===== src/rtl/hazard_ctrl.sv =====
// hazard_ctrl: ID/EX pipeline sequencer.
// Detects load-use hazards, taken-branch flushes and multi-cycle memory stalls.
// Drives the hold, bubble and flush controls and the EX operand forwarding selects.
// A memory access that never acknowledges is timed out into a sticky error state.
// Optional build macro HAZARD_PERF_CNT_EN adds a saturating stall-cycle counter
// on the stall_cycles output.
module hazard_ctrl #(
   parameter int REG_AW      = 5,
   parameter int MEM_TIMEOUT = 16
) (
   input  logic              clk,
   input  logic              rst_n,
   input  logic [REG_AW-1:0] id_rs1,
   input  logic [REG_AW-1:0] id_rs2,
   input  logic              id_use_rs1,
   input  logic              id_use_rs2,
   input  logic [REG_AW-1:0] ex_rs1,
   input  logic [REG_AW-1:0] ex_rs2,
   input  logic [REG_AW-1:0] ex_rd,
   input  logic              ex_R,
   input  logic              ex_WE,
   input  logic              branch_taken,
   input  logic [REG_AW-1:0] mem_rd,
   input  logic              mem_WE,
   input  logic              mem_req,
   input  logic              mem_ack,
   input  logic [REG_AW-1:0] wb_rd,
   input  logic              wb_WE,
   output logic              stall_if,
   output logic              flush_if,
   output logic              bubble_id,
   output logic              hold_ex,
   output logic [1:0]        fwd_a,
   output logic [1:0]        fwd_b,
   output logic              err
`ifdef HAZARD_PERF_CNT_EN
   ,
   output logic [31:0]       stall_cycles
`endif
);

   localparam logic [1:0] RUN      = 2'd0;
   localparam logic [1:0] MEM_WAIT = 2'd1;
   localparam logic [1:0] ERROR    = 2'd2;

   localparam int CW = $clog2(MEM_TIMEOUT) + 1;
   localparam logic [CW-1:0] LAST_WAIT = CW'(MEM_TIMEOUT - 1);

   logic [1:0]    state;
   logic [1:0]    next_state;
   logic [CW-1:0] wait_cnt;
   logic [CW-1:0] next_cnt;
   logic          set_err;
   logic          stall_c;
   logic          flush_c;
   logic          bubble_c;
   logic          hold_c;
   logic          load_use;

   // EX/MEM result has priority over MEM/WB; register 0 is never forwarded.
   function automatic logic [1:0] fwd_sel(input logic [REG_AW-1:0] rs);
      if (mem_WE && (mem_rd != '0) && (mem_rd == rs))
         return 2'b10;
      else if (wb_WE && (wb_rd != '0) && (wb_rd == rs))
         return 2'b01;
      else
         return 2'b00;
   endfunction

   assign load_use = ex_R && ex_WE && (ex_rd != '0) &&
                     ((id_use_rs1 && (id_rs1 == ex_rd)) ||
                      (id_use_rs2 && (id_rs2 == ex_rd)));

   // Next-state logic and Mealy hazard controls, prioritised memory > branch > load-use.
   always_comb begin
      next_state = state;
      next_cnt   = wait_cnt;
      set_err    = 1'b0;
      stall_c    = 1'b0;
      flush_c    = 1'b0;
      bubble_c   = 1'b0;
      hold_c     = 1'b0;
      case (state)
         RUN: begin
            if (mem_req && !mem_ack) begin
               stall_c    = 1'b1;
               hold_c     = 1'b1;
               next_state = MEM_WAIT;
               next_cnt   = CW'(1);
            end else if (branch_taken) begin
               flush_c  = 1'b1;
               bubble_c = 1'b1;
            end else if (load_use) begin
               stall_c  = 1'b1;
               bubble_c = 1'b1;
            end
         end
         MEM_WAIT: begin
            if (mem_ack) begin
               next_state = RUN;
               next_cnt   = '0;
            end else begin
               stall_c = 1'b1;
               hold_c  = 1'b1;
               if (wait_cnt == LAST_WAIT) begin
                  next_state = ERROR;
                  set_err    = 1'b1;
               end else begin
                  next_cnt = wait_cnt + CW'(1);
               end
            end
         end
         ERROR: begin
            stall_c = 1'b1;
            hold_c  = 1'b1;
         end
         default: begin
            next_state = RUN;
            next_cnt   = '0;
         end
      endcase
   end

   // State and wait counter; reset returns to RUN immediately, even mid-access.
   always_ff @(posedge clk or negedge rst_n) begin
      if (!rst_n) begin
         state    <= RUN;
         wait_cnt <= '0;
      end else begin
         state    <= next_state;
         wait_cnt <= next_cnt;
      end
   end

   // Sticky timeout flag, cleared only by reset.
   always_ff @(posedge clk or negedge rst_n) begin
      if (!rst_n)
         err <= 1'b0;
      else if (set_err)
         err <= 1'b1;
   end

   assign stall_if  = rst_n & stall_c;
   assign flush_if  = rst_n & flush_c;
   assign bubble_id = rst_n & bubble_c;
   assign hold_ex   = rst_n & hold_c;
   assign fwd_a     = rst_n ? fwd_sel(ex_rs1) : 2'b00;
   assign fwd_b     = rst_n ? fwd_sel(ex_rs2) : 2'b00;

`ifdef HAZARD_PERF_CNT_EN
   // Saturating count of clocks spent with the front end stalled.
   always_ff @(posedge clk or negedge rst_n) begin
      if (!rst_n)
         stall_cycles <= '0;
      else if (stall_if && (stall_cycles != 32'hFFFF_FFFF))
         stall_cycles <= stall_cycles + 32'd1;
   end
`endif

endmodule


===== config.mk =====
export PLATFORM = asap7
export DESIGN_NAME = hazard_ctrl
export DESIGN_NICKNAME = d
export VERILOG_FILES = /design/src/rtl/hazard_ctrl.sv
export SDC_FILE = /design/constraint.sdc
export NUM_CORES = 1
export LEC_CHECK = 0
export BUFFER_PORTS_ARGS = -buffer_cell BUFx4_ASAP7_75t_R
export CAP_MARGIN = 20
export CORE_MARGIN = 1
export CORE_UTILIZATION = 47
export CORNER = TC
export DETAILED_ROUTE_END_ITERATION = 10
export GPL_ROUTABILITY_DRIVEN = 1
export GPL_TIMING_DRIVEN = 0
export PLACE_DENSITY = 0.85
export SYNTH_ARGS = -nofsm -noshare
export SYNTH_HDL_FRONTEND = slang
export SYNTH_SLANG_ARGS = --single-unit

===== constraint.sdc =====
# times in ps, capacitances in fF
create_clock -name clk -period 325 [get_ports clk]
set_clock_uncertainty 5 [all_clocks]
set_input_delay 32.5 -clock clk [delete_from_list [all_inputs] [get_ports clk]]
set_output_delay 32.5 -clock clk [all_outputs]
set_load 0.5 [all_outputs]

==> summary.md, run 1 <==
| Metric | Value |
|---|---|
| Status | `finished clean` |
| Worst r2r path cells | `4` |
| Initial DRC Count | `10` |
| DP Wirelength | `304.6 µm` |
| I/O pins | `55` |
| Share of cells above drive strength 1 | `62.35%` |
| Clock slew at reported path FFs | `15 ps` |
| Worst slew margin | `83.39%` |
| Fmax | `3400 MHz` |
| # placed instances | `204` |
| DRT Pass-1 Iters | `2` |
| Nets | `218` |
| Final WL | `348 µm` |
| LEAKAGE | `18.72 nW` |
| WL/cell | `1.673 µm` |
| Critical-path cell list | `INVx1, OA211x2, OA21x2, AO21x1, BUFx4` |
| Yosys reg bits | `8` |
| TritonCTS clock tree | `built` |
| Most used DFF post-synth | `DFFASRHQNx1` |
| Reg2Reg Capture Point | `wait_cnt[2]` |
| Most frequent cells in the layout | `BUFx4, XNOR2x2, INVx1, AND4x1` |
| Worst-Margin Slew | `53.15 ps` |
| Post-synth top area cell | `XNOR2x2` |
| # diodes | `0` |
| Core Box Area | `27.70 µm²` |
| Post-synth ARST share | `100.0%` |
| Fin Setup TNS | `0 ps` |
| Worst EP arrival | `257 ps` |
| Initial Utilization | `50.90%` |
| Routed vias/inst | `6.115` |
| CP max stage delay | `75 ps` |
| Routability congestion estimate | `0.4849` |
| Layout Area Growth over Synthesis | `51.19%` |
| Htree depth | `1` |
| Std cell rows | `19` |
| Worst skew pair latency | `38 ps` |
| Hold Vio Cnt, Final | `0` |
| Global-route wire length before repair | `578 µm` |
| Tot Pwr | `79.96 µW` |
| CP endpoint | `stall_if` |
| Vias in the first global route | `1294` |
| Vias | `1272` |
| IO Port Bufs | `54` |
| Number of max-cap violations | `0` |
| Yosys cell types | `25` |
| Synth area leaders | `XNOR2x2, DFFASRHQNx1, AND4x1` |
| R2R Path Start | `wait_cnt[0]` |
| Die Area | `55.91 µm²` |
| Worst VDD drop | `0.002138 V` |
| Antenna Nets Post-Route | `0` |
| Slowest CP cell | `DFFASRHQNx1` |
| Post-Syn Area per Cell | `0.1343 µm²` |
| Commonest non-fill, non-tap cell in the layout | `BUFx4` |
| Cells after synthesis | `105` |
| CP Capture Type | `output pin` |
| CP Max Fanout | `6` |
| Pwr Density | `3751 mW/mm²` |
| Setup crit start | `state[0]` |
| Gr ovfl total | `0` |
| Post-CTS Setup Bufs | `0` |
| Clock root cell | `BUFx2` |
| Register area share after synthesis | `21.51%` |
| Top cell type's share of synthesized area | `34.13%` |
| Startpoint class of the critical path | `flip-flop` |
| Critical path required time | `288 ps` |
| Unrepaired setup endpoints after global routing | `no` |
| Yosys warnings | `1` |
| Die Wd | `7.477 µm` |
| Total GRT Usage | `7.862%` |
| Final Max Tran Viols | `0` |
| Crit share post-route | `90.49%` |
| DRC Markers | `0` |
| Post-Syn Area | `14.10 µm²` |
| Critical path class | `reg -> out` |
| Largest net degree at the start of global routing | `14` |
| Die height | `7.477 µm` |
| HP Class | `in -> async` |
| Maximum clock insertion buffer count | `2` |
| Final Non-Filler Cells | `208` |
| R2R setup slack | `41 ps` |
| Final setup fails | `0` |
| CTS buffer count | `3` |
| Clk sink count | `8` |
| Fin crit period | `294.1 ps` |
-- per-stage QoR --
step                      hold WS, ps  setup WS, ps  instance area [µm²]  util, %
after floorplan                 6.337         55.36                14.41        -
after global placement          32.08         44.00                21.02    75.89
after detailed placement        32.20         42.98                21.02    75.89
after CTS                       4.982         32.66                21.32    76.95
after global routing            5.093         23.95                21.32    76.95
final                           5.546         30.90                21.32    76.95
-- worst max-delay path, delay by kind of cell, from the launching register on --
| kind | cells | cell delay (ps) |
|---|---|---|
| AOI/OAI and AO/OA | 3 | 88 |
| DFF | 1 | 75 |
| buffers and inverters | 2 | 55 |
-- registers in the layout (all words and copies together) (netlist names) --
register,flops
err,1
state,2
wait_cnt,5
-- cell usage after synthesis (2+ instances only) --
| master | instances |
|---|---|
| AND2x2 | 7 |
| AND3x1 | 7 |
| AND4x1 | 9 |
| AND5x1 | 3 |
| AO21x1 | 4 |
| AO221x2 | 2 |
| DFFASRHQNx1 | 8 |
| INVx1 | 11 |
| NAND2x1 | 4 |
| NOR2x1 | 2 |
| OA21x2 | 3 |
| OR4x1 | 2 |
| OR5x1 | 2 |
| XNOR2x2 | 30 |
-- kinds of logic (layout without fill, tap and decap cells) --
family | after synthesis | count (layout) | share of synthesized area [%]
AO/OA/AOI/OAI | 15 | 15 | 13.03
XOR/XNOR | 30 | 30 | 34.13
other | 1 | 8 | 0.3102
AND/OR/NAND/NOR | 39 | 39 | 27.09
flip-flops | 8 | 8 | 21.51
buffers and inverters | 12 | 70 | 3.930
-- worst min path at each step --
stage / startpoint / to / slack [ps] / depth (start not counted)
floorplan: rst_n / err / 6 / 0
global placement: rst_n / wait_cnt[1] / 32 / 1
detailed placement: rst_n / wait_cnt[2] / 32 / 1
CTS: rst_n / wait_cnt[1] / 5 / 2
global route: rst_n / wait_cnt[1] / 5 / 2
finish: rst_n / wait_cnt[1] / 6 / 2
-- metal layers --
| layer | GRT usage [%] | up-vias | wire length [µm] |
|---|---|---|---|
| M1 | - | 495 | - |
| M2 | 16.36 | 658 | 125 |
| M3 | 15.27 | 92 | 163 |
| M4 | 2.971 | 27 | 30 |
| M5 | 3.917 | 0 | 28 |
| M6 | 0 | 0 | 0 |
| M7 | 0 | - | 0 |
-- area by class of cell --
class	instances	area, µm²
tie	8	0.3499
buffer	1	0.07290
clock buffer	3	0.2187
timing repair buffer	55	5.584
tap	38	1.108
multi-input combinational	84	10.47
inverter	11	0.4811
fill	146	6.386
sequential	8	3.033
-- what timing repair did --
action                                 in CTS  in global routing
gates resized for setup                     0                  0
endpoints found under the hold margin       8                  0
hold buffers                                1                  0
-- report_power, final --
part | switching (mW) | total [mW] | leakage, nW | internal [mW]
sequential | 0 | 0.0191 | 1.32 | 0.0191
combinational | 0.0129 | 0.0418 | 17.2 | 0.0289
clock | 0.00959 | 0.0190 | 0.205 | 0.00942
Power figures use the tool's default switching activity.
==> inputs of run 2 (changes only) <==
RECOVER_POWER = 50   (was unset)
==> run 2 against run 1 <==
  * Flip-flop and latch count stayed put
  * Global-route usage unchanged
  * Die area unchanged
  * Worst setup slack did not move
  * Combinational power is essentially flat
  * Power shrank 0.16%
  * Core utilization fell by 0.11 points
  * Hold slack improved by 0.50 ps
  * Wire length did not move
  * Critical endpoint unchanged
  * Largest power group unchanged
  * Highest routed layer unchanged
==> summary.md, run 2 (synthesized netlist as in run 1, its figures left out) <==
| Metric | Value |
|---|---|
| Status | `finished clean` |
| Fmax | `3400 MHz (unchanged)` |
| Commonest non-fill, non-tap cell in the layout | `BUFx4` |
| Fin crit period | `294.1 ps (unchanged)` |
| Nets | `218 (unchanged)` |
| Critical-path cell list | `INVx1, OA211x2, OA21x2, AO21x1, BUFx4` |
| I/O pins | `55 (unchanged)` |
| Clock slew at reported path FFs | `15 ps (about the same)` |
| Die height | `7.477 µm (unchanged)` |
| Logic gate share of total power | `52.2% (about the same)` |
| Clk pwr share | `23.8% (about the same)` |
| Critical path class | `reg -> out` |
| Final Non-Filler Cells | `208 (unchanged)` |
| Number of max-cap violations | `0 (unchanged)` |
| Pwr Density | `3750 mW/mm² (about the same)` |
| Critical path required time | `288 ps (about the same)` |
| DRC Markers | `0 (unchanged)` |
| Net Sw Frac | `28.12% (+0.044 points)` |
| CP Max Fanout | `6 (unchanged)` |
| Clock root cell | `BUFx2` |
| Worst slew margin | `82.96% (-0.43 points)` |
| M3 Use GR | `15.27% (unchanged)` |
| Die Wd | `7.477 µm (unchanged)` |
| Internal power | `57.36 µW (-0.22%)` |
| LEAKAGE | `18.67 nW (-0.27%)` |
| # placed instances | `204 (unchanged)` |
| Die Area | `55.91 µm² (unchanged)` |
| IO Port Bufs | `54 (unchanged)` |
| Top cell family by delay on the critical path | `compound AO/OA/AOI/OAI gates` |
| Initial Utilization | `50.90% (unchanged)` |
| Top Registers | `wait_cnt x5, state x2, err x1` |
| HP Class | `in -> async` |
| Maximum clock insertion buffer count | `2 (unchanged)` |
| Initial DRC Count | `10 (unchanged)` |
| CP Capture Type | `output pin` |
| Gr busiest metal | `M2` |
| Layout Area Growth over Synthesis | `50.98%` |
| DP Area | `21.02 µm² (unchanged)` |
| # diodes | `0 (unchanged)` |
| Largest Register | `wait_cnt` |
| Routability congestion estimate | `0.4849 (unchanged)` |
| Worst VDD drop | `0.002135 V (-0.13%)` |
| Core Box Area | `27.70 µm² (unchanged)` |
| Global-route wire length before repair | `578 µm (unchanged)` |
| Clk sink count | `8 (unchanged)` |
| Hold Vio Cnt, Final | `0 (unchanged)` |
| Grt M2 use | `16.36% (unchanged)` |
| Worst EP arrival | `257 ps (about the same)` |
| Max FFs per register | `5 (unchanged)` |
| Antenna Nets Post-Route | `0 (unchanged)` |
| Share of cells above drive strength 1 | `62.35% (unchanged)` |
| Final instance area | `21.29 µm² (-0.14%)` |
| Vias | `1272 (unchanged)` |
| Critical path buffers and inverters | `2 (unchanged)` |
| Final setup fails | `0 (unchanged)` |
| Gr ovfl total | `0 (unchanged)` |
| Fin Setup TNS | `0 ps (unchanged)` |
| Crit share post-route | `90.49% (unchanged)` |
| Startpoint class of the critical path | `flip-flop` |
| Htree depth | `1 (unchanged)` |
| DRT Pass-1 Iters | `2 (unchanged)` |
| Vias in the first global route | `1294 (unchanged)` |
| Worst-Margin Slew | `54.54 ps (+1.390 ps)` |
| Worst skew pair latency | `38 ps (about the same)` |
| CTS buffer count | `3 (unchanged)` |
| DP Wirelength | `304.6 µm (unchanged)` |
| CP max stage delay | `75 ps (about the same)` |
| Total GRT Usage | `7.862% (unchanged)` |
| Std cell rows | `19 (unchanged)` |
| Post-cts sizing count | `0 (unchanged)` |
| Final Max Tran Viols | `0 (unchanged)` |
| GRT M4 Usage | `2.971% (unchanged)` |
| TritonCTS clock tree | `built` |
| Largest net degree at the start of global routing | `14 (unchanged)` |
| Routed vias/inst | `6.115 (unchanged)` |
| Final WL | `348 µm (unchanged)` |
| NetSw | `22.45 µW (about the same)` |
| Slowest CP cell | `DFFASRHQNx1` |
| Sequential Power Share | `24.0% (about the same)` |
| Unrepaired setup endpoints after global routing | `no` |
| Most frequent cells in the layout | `BUFx4, XNOR2x2, INVx1, AND4x1` |
| WL/cell | `1.673 µm (unchanged)` |
## run 2: cell types whose count changed in the layout (fill, tap and decap cells not counted)
cell | previous run | this run
BUFx4 | 54 | 53
BUFx2 | 5 | 6
## run 2: final timing paths
| kind | start | to | slack (ps) | depth (start not counted) |
|---|---|---|---|---|
| min reg2reg | wait_cnt[4] | wait_cnt[4] | 50 | 1 |
| max reg2reg | wait_cnt[0] | wait_cnt[2] | 41 | 4 |
| min | rst_n | wait_cnt[1] | 6 | 2 |
| min in group clk | mem_req | wait_cnt[4] | 36 | 3 |
| max | state[0] | stall_if | 31 | 5 |
| max in group asynchronous | rst_n | state[1] | 292 | 2 |
## run 2: timing repair
action / CTS / global route
setup buffers: 0 / 0
hold endpoints to repair: 8 / 0
endpoints found under the setup margin: 0 / 0
hold buffers: 1 / 0
## run 2: area by class of cell
| type | count | area (µm²) |
|---|---|---|
| multi-input cells | 84 | 10.47 |
| fillers | 146 | 6.415 |
| repair buffers | 55 | 5.555 |
| flip-flops and latches | 8 | 3.033 |
| well taps | 38 | 1.108 |
| inverters | 11 | 0.4811 |
| tie cells | 8 | 0.3499 |
| clock buffers | 3 | 0.2187 |
| plain buffers | 1 | 0.07290 |
## run 2: per-layer routing
metal	share of wire [%]	wire length, µm
M5	8.0	28
M7	0	0
M3	47	163
M2	36	125
M4	8.6	30
M6	0	0
## run 2: power by group through the flow
stage / Clock, mW / Combinational [mW] / Sequential, mW
finish: 0.0190 / 0.0417 / 0.0191
global route: 0.0203 / 0.0431 / 0.0191
CTS: 0.0193 / 0.0418 / 0.0191
detailed placement: 0 / 0.0415 / 0.0196
global placement: 0 / 0.0409 / 0.0196
floorplan: 0 / 0.0201 / 0.0196
## run 2: stage by stage
| step | power (mW) | worst slack [ps] | hold WS [ps] | utilization (%) |
|---|---|---|---|---|
| 2_1_floorplan | 0.03973 | 55.36 | 6.337 | - |
| 3_3_place_gp | 0.06053 | 44.00 | 32.08 | 75.89 |
| 3_5_place_dp | 0.06107 | 42.98 | 32.20 | 75.89 |
| 4_1_cts | 0.08022 | 32.66 | 4.982 | 76.95 |
| 5_1_grt | 0.08250 | 23.95 | 6.212 | 76.84 |
| 6_report | 0.07983 | 30.90 | 6.049 | 76.84 |
## run 2: worst reg2reg max path: cells and delay by family (launching register included)
kind | cells | stage delay, ps
AO/OA/AOI/OAI | 1 | 34
flip-flops | 1 | 75
AND/OR/NAND/NOR | 3 | 154
==> inputs of run 3 (changes only) <==
ABC_AREA = 1   (was unset)
CORE_UTILIZATION = 49   (was 47)
PLACE_DENSITY = 0.86   (was 0.85)
==> run 3 against run 2 <==
  * Design area is 7.6% higher
  * Power is 40% higher
  * Via count is 0.24% higher
  * Critical path depth is 1 higher
  * Hold slack worse by 0.52 ps
  * Global-route usage is 0.12 points lower
  * Synthesized area is 11% higher
  * Die area is 5.0% higher
  * Combinational power is 58% higher
  * Sequential power is 41% higher
  * Critical path type unchanged
  * Largest power group unchanged
==> summary.md, run 3 <==
| Metric | Value |
|---|---|
| Status | `finished clean` |
| Critical path required time | `288 ps (about the same)` |
| Cells after synthesis | `122 (+16%)` |
| Post-synth top cells | `XNOR2x2, INVx1, NAND2x1, NOR2x1, DFFASRHQNx1` |
| Largest net degree at the start of global routing | `14 (unchanged)` |
| Post-synth ARST share | `100.0% (unchanged)` |
| # diodes | `0 (unchanged)` |
| Yosys cell types | `25 (unchanged)` |
| Worst-Margin Slew | `56.77 ps (+2.227 ps)` |
| Core Util, Final | `75.53% (-1.3 points)` |
| Top cell family by delay on the critical path | `simple AND/OR/NAND/NOR gates` |
| Core Box Area | `30.33 µm² (+9.5%)` |
| CP Capture Type | `output pin` |
| Antenna Nets Post-Route | `0 (unchanged)` |
| Worst skew pair latency | `38 ps (about the same)` |
| Post-Syn Area | `15.72 µm² (+11%)` |
| R2R setup slack | `69 ps (+28 ps)` |
| Yosys reg bits | `8 (unchanged)` |
| Total GRT Usage | `7.739% (-0.12 points)` |
| Initial Utilization | `51.83% (+0.93 points)` |
| Die height | `7.663 µm (+2.5%)` |
| Worst path depth | `6 (+1)` |
| Worst r2r path cells | `7 (+3)` |
| Nets | `235 (+7.8%)` |
| Worst VDD drop | `0.003692 V (+73%)` |
| Clock root cell | `BUFx2` |
| Post-CTS Setup Bufs | `0 (unchanged)` |
| Top cell type's share of synthesized area | `26.53% (-7.6 points)` |
| IO Port Bufs | `54 (unchanged)` |
| Slowest CP cell | `DFFASRHQNx1` |
| CTS buffer count | `3 (unchanged)` |
| Die Area | `58.72 µm² (+5.0%)` |
| Htree depth | `1 (unchanged)` |
| Most common cell on crit path | `INVx1` |
| Most frequent cells in the layout | `BUFx4, XNOR2x2, INVx1, NOR2x1, NAND2x1` |
| Post-synth top area cell | `XNOR2x2` |
| Final worst setup slack | `40.42 ps (+9.515 ps)` |
| Hold Vio Cnt, Final | `0 (unchanged)` |
| Most frequent cell after synthesis | `XNOR2x2` |
| Fin Setup TNS | `0 ps (unchanged)` |
| DP Wirelength | `325.7 µm (+6.9%)` |
| Fmax | `3514 MHz (+3.3%)` |
| Fin crit period | `284.6 ps (-9.515 ps)` |
| Worst slack, placed | `75.01 ps (+32.03 ps)` |
| WHS | `5.534 ps (-0.5156 ps)` |
| Number of max-cap violations | `0 (unchanged)` |
| Global-route wire length before repair | `585 µm (+1.2%)` |
| R2R Path Start | `wait_cnt[0]` |
| Critical path class | `reg -> out` |
| Share of cells above drive strength 1 | `55.61% (-6.7 points)` |
| I/O pins | `55 (unchanged)` |
| Vias | `1275 (+0.24%)` |
| Post-Syn Area per Cell | `0.1288 µm² (-4.1%)` |
| Startpoint class of the critical path | `flip-flop` |
| Register area share after synthesis | `19.29% (-2.2 points)` |
| Clk sink count | `8 (unchanged)` |
| Most used DFF post-synth | `DFFASRHQNx1` |
| Critical-path cell list | `AND2x2, INVx1, NOR2x1, OR3x1, INVx1, BUFx4` |
| DRC Markers | `0 (unchanged)` |
| Critical path buffers and inverters | `3 (+1)` |
| Std cell rows | `20 (+1)` |
| Final Max Tran Viols | `0 (unchanged)` |
| Commonest non-fill, non-tap cell in the layout | `BUFx4` |
| Top Registers | `wait_cnt x5, state x2, err x1` |
| Worst EP arrival | `247 ps (-10 ps)` |
| DRT Pass-1 Iters | `2 (unchanged)` |
| Largest Register | `wait_cnt` |
| Pwr Density | `4892 mW/mm² (+30%)` |
| Unrepaired setup endpoints after global routing | `no` |
| Clock slew at reported path FFs | `16 ps (about the same)` |
| Crit share post-route | `87.56% (-2.9 points)` |
| Yosys warnings | `1 (unchanged)` |
| Synth area leaders | `XNOR2x2, DFFASRHQNx1, NAND2x1` |
| Final WL | `350 µm (+0.57%)` |
| Maximum clock insertion buffer count | `2 (unchanged)` |
| TritonCTS clock tree | `built` |
| Reg2Reg Capture Point | `wait_cnt[0]` |
| Die Wd | `7.663 µm (+2.5%)` |
| LEAKAGE | `18.55 nW (-0.66%)` |
| Routability congestion estimate | `0.5092 (+5.0%)` |
| Routed vias/inst | `5.617 (-8.2%)` |
| Initial DRC Count | `13 (+3)` |
| Gr ovfl total | `0 (unchanged)` |
| Worst slew margin | `82.26% (-0.70 points)` |
| Vias in the first global route | `1328 (+2.6%)` |
| CP Max Fanout | `5 (-1)` |
| CP max stage delay | `75 ps (about the same)` |
| HP Class | `in -> async` |
| WL/cell | `1.542 µm (-7.8%)` |
| Final setup fails | `0 (unchanged)` |
| Max FFs per register | `5 (unchanged)` |
| Layout Area Growth over Synthesis | `45.74%` |
-- run 3: repair_timing --
item | CTS | global route
endpoints found under the setup margin | 0 | 0
resized for setup | 0 | 0
hold buffers | 1 | 0
hold endpoints to repair | 8 | 0
-- run 3: per-stage QoR --
stage | instances | instance area, µm² | power (mW)
5_1_grt | 227 | 22.91 | 0.1165
3_5_place_dp | 223 | 22.70 | 0.09332
2_1_floorplan | 129 | 16.02 | 0.06845
4_1_cts | 227 | 22.99 | 0.1124
3_3_place_gp | 223 | 22.70 | 0.09195
6_report | 227 | 22.91 | 0.1121
-- run 3: layout make-up --
class                           instances  area, µm²
Clock buffer                            3     0.2187
Fill cell                             171      7.421
Inverter                               14     0.6561
Multi-Input combinational cell         99      11.93
Sequential cell                         8      3.033
Tap cell                               40      1.166
Tie cell                                8     0.3499
Timing Repair Buffer                   55      5.555
-- run 3: metal layers --
| layer | GRT usage [%] | part of all wire [%] | vias to the layer above | routed length, µm |
|---|---|---|---|---|
| M7 | 0 | 0 | - | 0 |
| M6 | 0 | 0 | 0 | 0 |
| M5 | 2.092 | 4.9 | 0 | 17 |
| M4 | 3.039 | 12 | 20 | 41 |
| M3 | 17.10 | 51 | 98 | 179 |
| M2 | 15.15 | 32 | 638 | 112 |
| M1 | - | - | 519 | - |
-- run 3: how the worst max path moves through the flow --
stage,endpoint,startpoint
after floorplan,wait_cnt[0],wait_cnt[0]
after global placement,wait_cnt[0],wait_cnt[0]
after detailed placement,wait_cnt[0],wait_cnt[0]
after CTS,stall_if,state[1]
after global routing,hold_ex,state[1]
final,hold_ex,state[1]
-- run 3: power by group --
part / total, mW / internal, mW / switching (mW)
combinational: 0.0658 / 0.0394 / 0.0264
sequential: 0.0270 / 0.0227 / 0.00430
clock: 0.0193 / 0.00944 / 0.00986
-- run 3: cell families after synthesis --
| kind of cell | after synthesis | share of synthesized area [%] |
|---|---|---|
| compound gates | 20 | 14.19 |
| xor+xnor | 31 | 31.63 |
| buf+inv | 14 | 4.174 |
| flops | 8 | 19.29 |
| other cells | 1 | 0.2783 |
| simple gates | 48 | 30.43 |
